**src/rtl/alarm_pkg.sv**
```systemverilog
// Shared state encoding and parameter defaults for the alarm ring sequencer.
package alarm_pkg;

    typedef enum logic [1:0] {
        StIdle   = 2'b00,
        StRing   = 2'b01,
        StSnooze = 2'b10
    } alarm_state_e;

    localparam int unsigned SnoozeMinDef  = 5;
    localparam int unsigned RingMaxMinDef = 10;
    localparam int unsigned ToneDivDef    = 4;

endpackage

```
**src/rtl/edge_rise.sv**
```systemverilog
// 1-bit rising-edge detector: pulses for the cycle a level first reads high.
module edge_rise (
    input  logic Clk,
    input  logic Reset,
    input  logic i_level,
    output logic o_rise
);

    logic r_prev;

    always_ff @(posedge Clk or negedge Reset) begin
        if (!Reset) begin
            r_prev <= 1'b0;
        end else begin
            r_prev <= i_level;
        end
    end

    assign o_rise = i_level & ~r_prev;

endmodule

```
**src/rtl/alarm_ring_ctrl.sv**
```systemverilog
// Alarm output sequencer: ring / snooze / auto-off / stop FSM, mute flag and
// buzzer tone generation. All outputs come straight from flops.
module alarm_ring_ctrl
    import alarm_pkg::*;
#(
    parameter int unsigned SNOOZE_MIN   = SnoozeMinDef,
    parameter int unsigned RING_MAX_MIN = RingMaxMinDef,
    parameter int unsigned TONE_DIV     = ToneDivDef
) (
    input  logic       Clk,
    input  logic       Reset,
    input  logic       min_tick,
    input  logic       match,
    input  logic       alarm_en,
    input  logic       Snooze,
    input  logic       Stop,
    input  logic       Mute,
    output logic       Sound,
    output logic       ringing,
    output logic       snoozing,
    output logic       muted,
    output logic [3:0] snooze_left
);

    localparam int unsigned ToneW = (TONE_DIV > 1) ? $clog2(TONE_DIV) : 1;
    localparam logic [ToneW-1:0] ToneLast = ToneW'(TONE_DIV - 1);
    localparam logic [3:0] RingLast  = 4'(RING_MAX_MIN - 1);
    localparam logic [3:0] SnoozeLd  = 4'(SNOOZE_MIN);

    logic w_match_rise;
    logic w_snooze_rise;
    logic w_stop_rise;
    logic w_mute_rise;

    edge_rise u_edge_match (
        .Clk     (Clk),
        .Reset   (Reset),
        .i_level (match),
        .o_rise  (w_match_rise)
    );

    edge_rise u_edge_snooze (
        .Clk     (Clk),
        .Reset   (Reset),
        .i_level (Snooze),
        .o_rise  (w_snooze_rise)
    );

    edge_rise u_edge_stop (
        .Clk     (Clk),
        .Reset   (Reset),
        .i_level (Stop),
        .o_rise  (w_stop_rise)
    );

    edge_rise u_edge_mute (
        .Clk     (Clk),
        .Reset   (Reset),
        .i_level (Mute),
        .o_rise  (w_mute_rise)
    );

    alarm_state_e     r_state;
    alarm_state_e     w_state_d;
    logic [3:0]       r_ring_cnt;
    logic [3:0]       w_ring_cnt_d;
    logic [3:0]       r_snooze_left;
    logic [3:0]       w_snooze_left_d;
    logic [ToneW-1:0] r_tone_cnt;
    logic [ToneW-1:0] w_tone_cnt_d;
    logic             r_tone;
    logic             w_tone_d;
    logic             r_muted;
    logic             w_muted_d;
    logic             r_sound;
    logic             w_sound_d;
    logic             r_ringing;
    logic             r_snoozing;
    logic             w_ring_entry;
    logic             w_ring_stay;

    // Next-state logic; the if/else chain encodes the transition priority.
    always_comb begin
        w_state_d = r_state;
        if (!alarm_en) begin
            w_state_d = StIdle;
        end else if (w_stop_rise && (r_state != StIdle)) begin
            w_state_d = StIdle;
        end else begin
            case (r_state)
                StRing: begin
                    if (w_snooze_rise) begin
                        w_state_d = StSnooze;
                    end else if (min_tick && (r_ring_cnt == RingLast)) begin
                        w_state_d = StIdle;
                    end
                end
                StSnooze: begin
                    if (min_tick && (r_snooze_left == 4'd1)) begin
                        w_state_d = StRing;
                    end
                end
                StIdle: begin
                    if (w_match_rise) begin
                        w_state_d = StRing;
                    end
                end
                default: w_state_d = StIdle;
            endcase
        end
    end

    always_comb begin
        w_ring_entry    = (w_state_d == StRing) && (r_state != StRing);
        w_ring_stay     = (w_state_d == StRing) && (r_state == StRing);
        w_ring_cnt_d    = r_ring_cnt;
        w_snooze_left_d = r_snooze_left;
        w_tone_cnt_d    = '0;
        w_tone_d        = 1'b0;

        if (w_ring_entry) begin
            w_ring_cnt_d = 4'd0;
        end else if (w_ring_stay && min_tick) begin
            w_ring_cnt_d = r_ring_cnt + 4'd1;
        end

        if (w_state_d != StSnooze) begin
            w_snooze_left_d = 4'd0;
        end else if (r_state != StSnooze) begin
            w_snooze_left_d = SnoozeLd;
        end else if (min_tick) begin
            w_snooze_left_d = r_snooze_left - 4'd1;
        end

        // Tone starts high on RING entry and flips every TONE_DIV cycles.
        if (w_ring_entry) begin
            w_tone_cnt_d = '0;
            w_tone_d     = 1'b1;
        end else if (w_ring_stay) begin
            if (r_tone_cnt == ToneLast) begin
                w_tone_cnt_d = '0;
                w_tone_d     = ~r_tone;
            end else begin
                w_tone_cnt_d = r_tone_cnt + ToneW'(1);
                w_tone_d     = r_tone;
            end
        end

        w_muted_d = r_muted ^ w_mute_rise;
        w_sound_d = (w_state_d == StRing) & w_tone_d & ~w_muted_d;
    end

    always_ff @(posedge Clk or negedge Reset) begin
        if (!Reset) begin
            r_state       <= StIdle;
            r_ring_cnt    <= 4'd0;
            r_snooze_left <= 4'd0;
            r_tone_cnt    <= '0;
            r_tone        <= 1'b0;
            r_muted       <= 1'b0;
            r_sound       <= 1'b0;
            r_ringing     <= 1'b0;
            r_snoozing    <= 1'b0;
        end else begin
            r_state       <= w_state_d;
            r_ring_cnt    <= w_ring_cnt_d;
            r_snooze_left <= w_snooze_left_d;
            r_tone_cnt    <= w_tone_cnt_d;
            r_tone        <= w_tone_d;
            r_muted       <= w_muted_d;
            r_sound       <= w_sound_d;
            r_ringing     <= (w_state_d == StRing);
            r_snoozing    <= (w_state_d == StSnooze);
        end
    end

    assign Sound       = r_sound;
    assign ringing     = r_ringing;
    assign snoozing    = r_snoozing;
    assign muted       = r_muted;
    assign snooze_left = r_snooze_left;

endmodule
```
**config.mk**
```make
export PLATFORM = ihp-sg13g2
export DESIGN_NAME = alarm_ring_ctrl
export DESIGN_NICKNAME = d
export VERILOG_FILES = /design/src/rtl/alarm_pkg.sv /design/src/rtl/edge_rise.sv /design/src/rtl/alarm_ring_ctrl.sv
export SDC_FILE = /design/constraint.sdc
export NUM_CORES = 1
export LEC_CHECK = 0
export BUFFER_PORTS_ARGS = -buffer_cell sg13g2_buf_4
export CORE_AREA = 30 30 93 96
export CTS_BUF_LIST = sg13g2_buf_4 sg13g2_buf_8 sg13g2_buf_16
export DETAILED_ROUTE_END_ITERATION = 8
export DIE_AREA = 0 0 123 126
export GPL_TIMING_DRIVEN = 0
export SYNTH_ARGS = -nofsm -noshare
export SYNTH_HDL_FRONTEND = slang
export SYNTH_HIERARCHICAL = 1
export SYNTH_SLANG_ARGS = --single-unit
```
**constraint.sdc**
```tcl
create_clock -name Clk -period 1.06 [get_ports Clk]
set_clock_uncertainty 0.1 [all_clocks]
set_input_delay 0.106 -clock Clk [delete_from_list [all_inputs] [get_ports Clk]]
set_output_delay 0.106 -clock Clk [all_outputs]
set_load 0.01 [all_outputs]
```
==> results.json, run 1 <==
{
  "critPathKind": "reg2reg",
  "synth_area_mm2": 0.00158,
  "use_metal4_pct": 0,
  "synth_comb_area_leader": "simple AND/OR/NAND/NOR gates",
  "clock_sinks": 19,
  "reg2reg_from": "r_ring_cnt[0]",
  "htreeDepth": 2,
  "vias": 733,
  "crit_path_end_kind": "flip-flop",
  "dp_hpwl_um": 2150,
  "startpoint_type": "flip-flop",
  "maxSlewViolCount": 0,
  "worst-r2r-cell-count": 6,
  "cts_tree": "built",
  "drt_iter0_markers": 89,
  "drv_fanout": 0,
  "grt_overflow": 0,
  "initial_core_util_pct": 39.5,
  "finalWeightedCongestion": 0.485,
  "area_growth_pct": 37.2,
  "r2r_end": "r_ring_cnt[2]",
  "worst_slew_pin_slew_ns": 0.236,
  "io_buffers": 15,
  "nets": 140,
  "slew_headroom_pct": 90.6,
  "ioPinCount": 16,
  "fp.dieW_um": 123,
  "hold_class": "in2reg",
  "leakagePower_nw": 127,
  "drv_cap": 0,
  "setup_viol": 5,
  "top_usage_layer": "Metal2",
  "syn_nets": 93,
  "viasPerCell": 5.51,
  "yosys.area_share.simple_pct": 25.9,
  "clk_pin_slew_ns": 0.04,
  "yosysSeqAreaShare_pct": 58.8,
  "drive_above_1_share_pct": 32.3,
  "crit_arrival_ns": 1.11,
  "avgSynthCellArea_um2": 18.6,
  "ant_nets": 0,
  "coreArea_mm2": 0.00401,
  "power.total_w": 0.00173,
  "finalWorstSetupSlack_ns": -0.0795,
  "antenna_found_initial": 0,
  "gr-usage-all-layers_pct": 2.85,
  "yosys_warnings": 7,
  "rsz0062_at_grt": "true",
  "synth_mux_area_share_pct": 0,
  "use_metal2_pct": 7.41,
  "finalHoldViolations": 0,
  "cts_made_buffers": 5,
  "grt_max_degree": 9,
  "grt_use_metal3_pct": 4.37,
  "hold_start": "min_tick",
  "violations": "setup timing",
  "n_fill_cell": 233,
  "synth_xor_area_share_pct": 6.42,
  "drc": 0,
  "vdd.ir_drop.worst_uv": 7090,
  "taps": 0,
  "diodes": 0,
  "dr.pass1.iters": 4,
  "die_h_um": 126,
  "routed_wl_um": 3040,
  "synthCells": 85,
  "synth-seq-cells": 19,
  "reg2reg_slack_ns": -0.08,
  "grt_pass1_wl_um": 4690,
  "clockBufferDepth": 2,
  "hold_depth": 3,
  "insertion_delay_ns": 0.19,
  "pre_cts_ws_ns": -0.224,
  "fmax_ghz": 0.878,
  "cts-root-buf": "buf_4",
  "row_count": 17,
  "period_share_pct": 108,
  "synth_compound_area_share_pct": 6.76,
  "synth_cell_types": 24,
  "worstPathMaxFanout": 6,
  "min_to": "snooze_left[0]",
  "status": "finished with violations",
  "crit_required_ns": 1.03,
  "grt_pass1_vias": 738,
  "powerDensity_mw_per_mm2": 799,
  "min_period_ns": 1.14,
  "die-area_mm2": 0.0155,
  "wire_per_inst_um": 22.8
}
placed cells by master (no fill, tap or decap), types with 2 or more instances in the layout:
cell type,synthesis,final
and2_1,3,3
nor2_1,6,5
nand2b_1,2,2
a21oi_1,4,3
nand3b_1,2,2
nand2_1,2,2
inv_1,6,7
o21ai_1,5,5
buf_1,0,16
buf_2,0,3
dfrbpq_1,19,14
nor2b_2,4,5
nor2b_1,7,6
or2_1,2,2
dfrbpq_2,0,5
inv_2,0,2
dlygate4sd3_1,0,4
nor3_1,5,4
or3_1,2,2
xnor2_1,6,6
buf_4,0,22
synthesized netlist by cell type, drive strengths merged:
master | number | share of area [%]
dfrbpq | 19 | 59
nor2b | 11 | 7.2
inv | 6 | 2.1
nor2 | 6 | 2.8
xnor2 | 6 | 5.5
nor3 | 5 | 2.9
o21ai | 5 | 2.9
a21oi | 4 | 2.3
and2 | 3 | 1.7
nand2 | 3 | 1.6
or2 | 3 | 1.8
nand2b | 2 | 1.1
nand3b | 2 | 1.6
nor4 | 2 | 1.4
or3 | 2 | 1.6
a221oi | 1 | 0.92
a22oi | 1 | 0.69
nand3 | 1 | 0.57
nand4 | 1 | 0.69
or4 | 1 | 0.92
xor2 | 1 | 0.92
registers in the layout, indices dropped and copies added (netlist names):
name,flops
Sound,1
muted,1
r_ring_cnt,4
r_state,1
r_tone,1
r_tone_cnt,2
snooze_left,4
snoozing,1
u_edge_match/r_prev,1
u_edge_mute/r_prev,1
u_edge_snooze/r_prev,1
u_edge_stop/r_prev,1
repair_timing:
| action | 4_1_cts | 5_1_grt |
|---|---|---|
| pin swaps | 6 | 5 |
| setup endpoints to repair | 11 | 13 |
| hold buffers | 4 | 0 |
| endpoints found under the hold margin | 4 | 0 |
| setup buffers | 14 | 5 |
| resized for setup | 7 | 6 |
| gates cloned | 0 | 0 |
per-stage QoR:
| step | instances | TNS, ns | utilization [%] | instance area (um2) | hold WS (ns) |
|---|---|---|---|---|---|
| after floorplan | 85 | -0.0412 | - | 1590 | 0.0382 |
| after global placement | 100 | -0.928 | 45.0 | 1810 | 0.102 |
| after detailed placement | 104 | -1.29 | 45.7 | 1830 | 0.102 |
| after CTS | 129 | -0.193 | 52.9 | 2120 | 0.0504 |
| after global routing | 133 | -0.590 | 54.1 | 2170 | 0.0814 |
| final | 133 | -0.193 | 54.1 | 2170 | 0.0776 |
power by group:
part	switching [W]	internal, W
Sequential	0.0000418	0.00109
Clock	0.000167	0.000182
Combinational	0.000114	0.000136
routing by layer:
metal,vias up,routed length [um]
Metal4,0,54
Metal3,7,1300
Metal2,328,1690
Metal5,-,0
Metal1,398,-
worst max-delay path, cell delays in order (launching register included):
cell and delay, ns:
dfrbpq_2 0.20, nand2_2 0.05, or4_1 0.23, a221oi_1 0.13, buf_2 0.15, nand3b_1 0.09
and2_1 0.08
worst max path at each step:
stage          depth (start not counted)  slack (ns)            end     startpoint
6_report                               6       -0.08  r_ring_cnt[2]  r_ring_cnt[0]
5_1_grt                                6       -0.14  r_ring_cnt[2]  r_ring_cnt[0]
4_1_cts                                6       -0.08  r_ring_cnt[2]  r_ring_cnt[3]
3_5_place_dp                           6       -0.22  r_ring_cnt[2]       min_tick
3_3_place_gp                           5       -0.18  r_ring_cnt[1]       snoozing
2_1_floorplan                          5       -0.03  r_ring_cnt[2]  r_ring_cnt[0]
cells by family after synthesis:
| logic type | Yosys count |
|---|---|
| AO/OA/AOI/OAI | 11 |
| XOR/XNOR | 7 |
| flip-flops | 19 |
| buffers and inverters | 6 |
| AND/OR/NAND/NOR | 42 |
cell type report:
cell class	instances	area (um2)	area share [%]
sequential	19	940	43.3
multi-input combinational	60	650	29.9
timing repair buffer	40	455	21.0
clock buffer	5	72.6	3.34
inverter	6	36.3	1.67
clock inverter	3	16.3	0.753
No activity file was read; power rests on OpenSTA's default activity.
==> inputs of run 2 (changes only) <==
- PLACE_DENSITY: not set -> 0.7
- clock period: 1.06 -> 1.2 ns (I/O delays scaled with it)
==> run 2 against run 1 <==
  * Core utilization shrank 2.7 points
  * Sequential power is 11% lower
  * The flow now finishes without violations
  * Clock power is 17% lower
  * Critical endpoint unchanged
  * Largest cell class unchanged
  * Highest routed layer is now Metal5
==> results.json, run 2 (synthesis gave the netlist of run 1 again) <==
{
  "leakagePower_nw": 136,
  "cts_made_buffers": 5,
  "setup_tns_ns": 0,
  "status": "complete, no violations",
  "drt_iter0_markers": 52,
  "coreArea_mm2": 0.00401,
  "worst-r2r-cell-count": 6,
  "drc": 0,
  "crit_required_ns": 1.17,
  "powerDensity_mw_per_mm2": 730,
  "rsz0062_at_grt": "true",
  "clockBufferDepth": 2,
  "min_period_ns": 1.16,
  "nets": 130,
  "worst_slew_pin_slew_ns": 0.232,
  "crit_path_start": "r_ring_cnt[0]",
  "metal4_wirelength_um": 104,
  "final_cell_mix": "buf_4 (21), dfrbpq_1 (14), buf_1 (8)",
  "utilization_pct": 51.4,
  "maxSlewViolCount": 0,
  "htreeDepth": 2,
  "die_h_um": 126,
  "die-area_mm2": 0.0155,
  "grt_max_degree": 9,
  "wl_metal3_um": 1290,
  "r2r_end": "r_ring_cnt[2]",
  "fp.dieW_um": 123,
  "drv_cap": 0,
  "slew_headroom_pct": 90.8,
  "worstPathMaxFanout": 5,
  "drt-metal2-wl_um": 1560,
  "ioPinCount": 16,
  "drive_above_1_share_pct": 29.8,
  "gr-usage-all-layers_pct": 2.73,
  "routed_wl_um": 2980,
  "startpoint_type": "flip-flop",
  "crit_arrival_ns": 1.13,
  "taps": 0,
  "grt_pass1_vias": 713,
  "grt_pass1_wl_um": 4480,
  "initial_core_util_pct": 39.5,
  "vias": 710,
  "finalWeightedCongestion": 0.500,
  "wire_per_inst_um": 24.6,
  "diodes": 0,
  "io_buffers": 15,
  "hold_class": "in2reg",
  "ant_nets": 0,
  "drv_fanout": 0,
  "critPathKind": "reg2reg",
  "antenna_found_initial": 0,
  "clock_sinks": 19,
  "viasPerCell": 5.87,
  "dp_hpwl_um": 2210,
  "insertion_delay_ns": 0.19,
  "dr.pass1.iters": 4,
  "grt_overflow": 0,
  "reg2reg_slack_ns": 0.04,
  "cts-root-buf": "buf_4",
  "clk_pin_slew_ns": 0.04,
  "hold_start": "min_tick",
  "vdd.ir_drop.worst_uv": 7020,
  "fmax_ghz": 0.861,
  "period_share_pct": 96.8,
  "area_growth_pct": 30.3,
  "layout_commonest_cell": "buf_4",
  "row_count": 17,
  "finalHoldViolations": 0,
  "reg2reg_from": "r_ring_cnt[0]",
  "setup_viol": 0,
  "cts_tree": "built",
  "endpoint": "r_ring_cnt[2]",
  "crit_path_end_kind": "flip-flop"
}
run 2: metrics by stage:
step	hold slack (ns)	setup WS, ns	area [um2]	cells	power (W)
after floorplan	0.0522	0.0714	1580	85	0.00110
after global placement	0.115	-0.0676	1800	100	0.00118
after detailed placement	0.116	-0.0990	1830	104	0.00119
after CTS	0.0785	0.0149	2010	118	0.00149
after global routing	0.0840	-0.0175	2060	121	0.00156
final	0.0831	0.0386	2060	121	0.00150
run 2: cell type report:
cell class | instances | area (um2)
clock buffer | 5 | 72.6
clock inverter | 1 | 5.44
fill | 223 | 1950
inverter | 6 | 32.7
multi-input combinational | 60 | 637
sequential | 19 | 940
timing repair buffer | 30 | 374
run 2: critical path: stages, from the launching register on:
cell,delay (ns)
dfrbpq_2,0.21
nand2_2,0.06
or4_1,0.18
a221oi_1,0.18
buf_2,0.15
nand3b_1,0.08
and2_1,0.08
run 2: how the worst min path moves through the flow:
stage / end / slack, ns / depth (start not counted)
floorplan: u_edge_match/r_prev / 0.05 / 0
global placement: u_edge_stop/r_prev / 0.12 / 1
detailed placement: u_edge_match/r_prev / 0.12 / 1
CTS: snooze_left[0] / 0.08 / 3
global route: snooze_left[0] / 0.08 / 3
finish: snooze_left[0] / 0.08 / 3
run 2: where the power goes:
part | internal [W] | switching (W)
sequential | 0.000967 | 0.0000400
clock | 0.000155 | 0.000134
combinational | 0.000115 | 0.0000934
total | 0.00124 | 0.000268
run 2: timing repair:
item                       4_1_cts  5_1_grt
setup buffers                    4        3
resized for setup                0        8
pin swaps                        2        2
hold buffers                     4        0
setup endpoints to repair        6        7
hold endpoints to repair         4        0
run 2: layer usage:
layer	share of wire [%]	vias up	global-route usage, %
Metal1	-	375	-
Metal2	52	300	6.51
Metal3	43	32	4.64
Metal4	3.5	3	0
Metal5	0.74	-	0
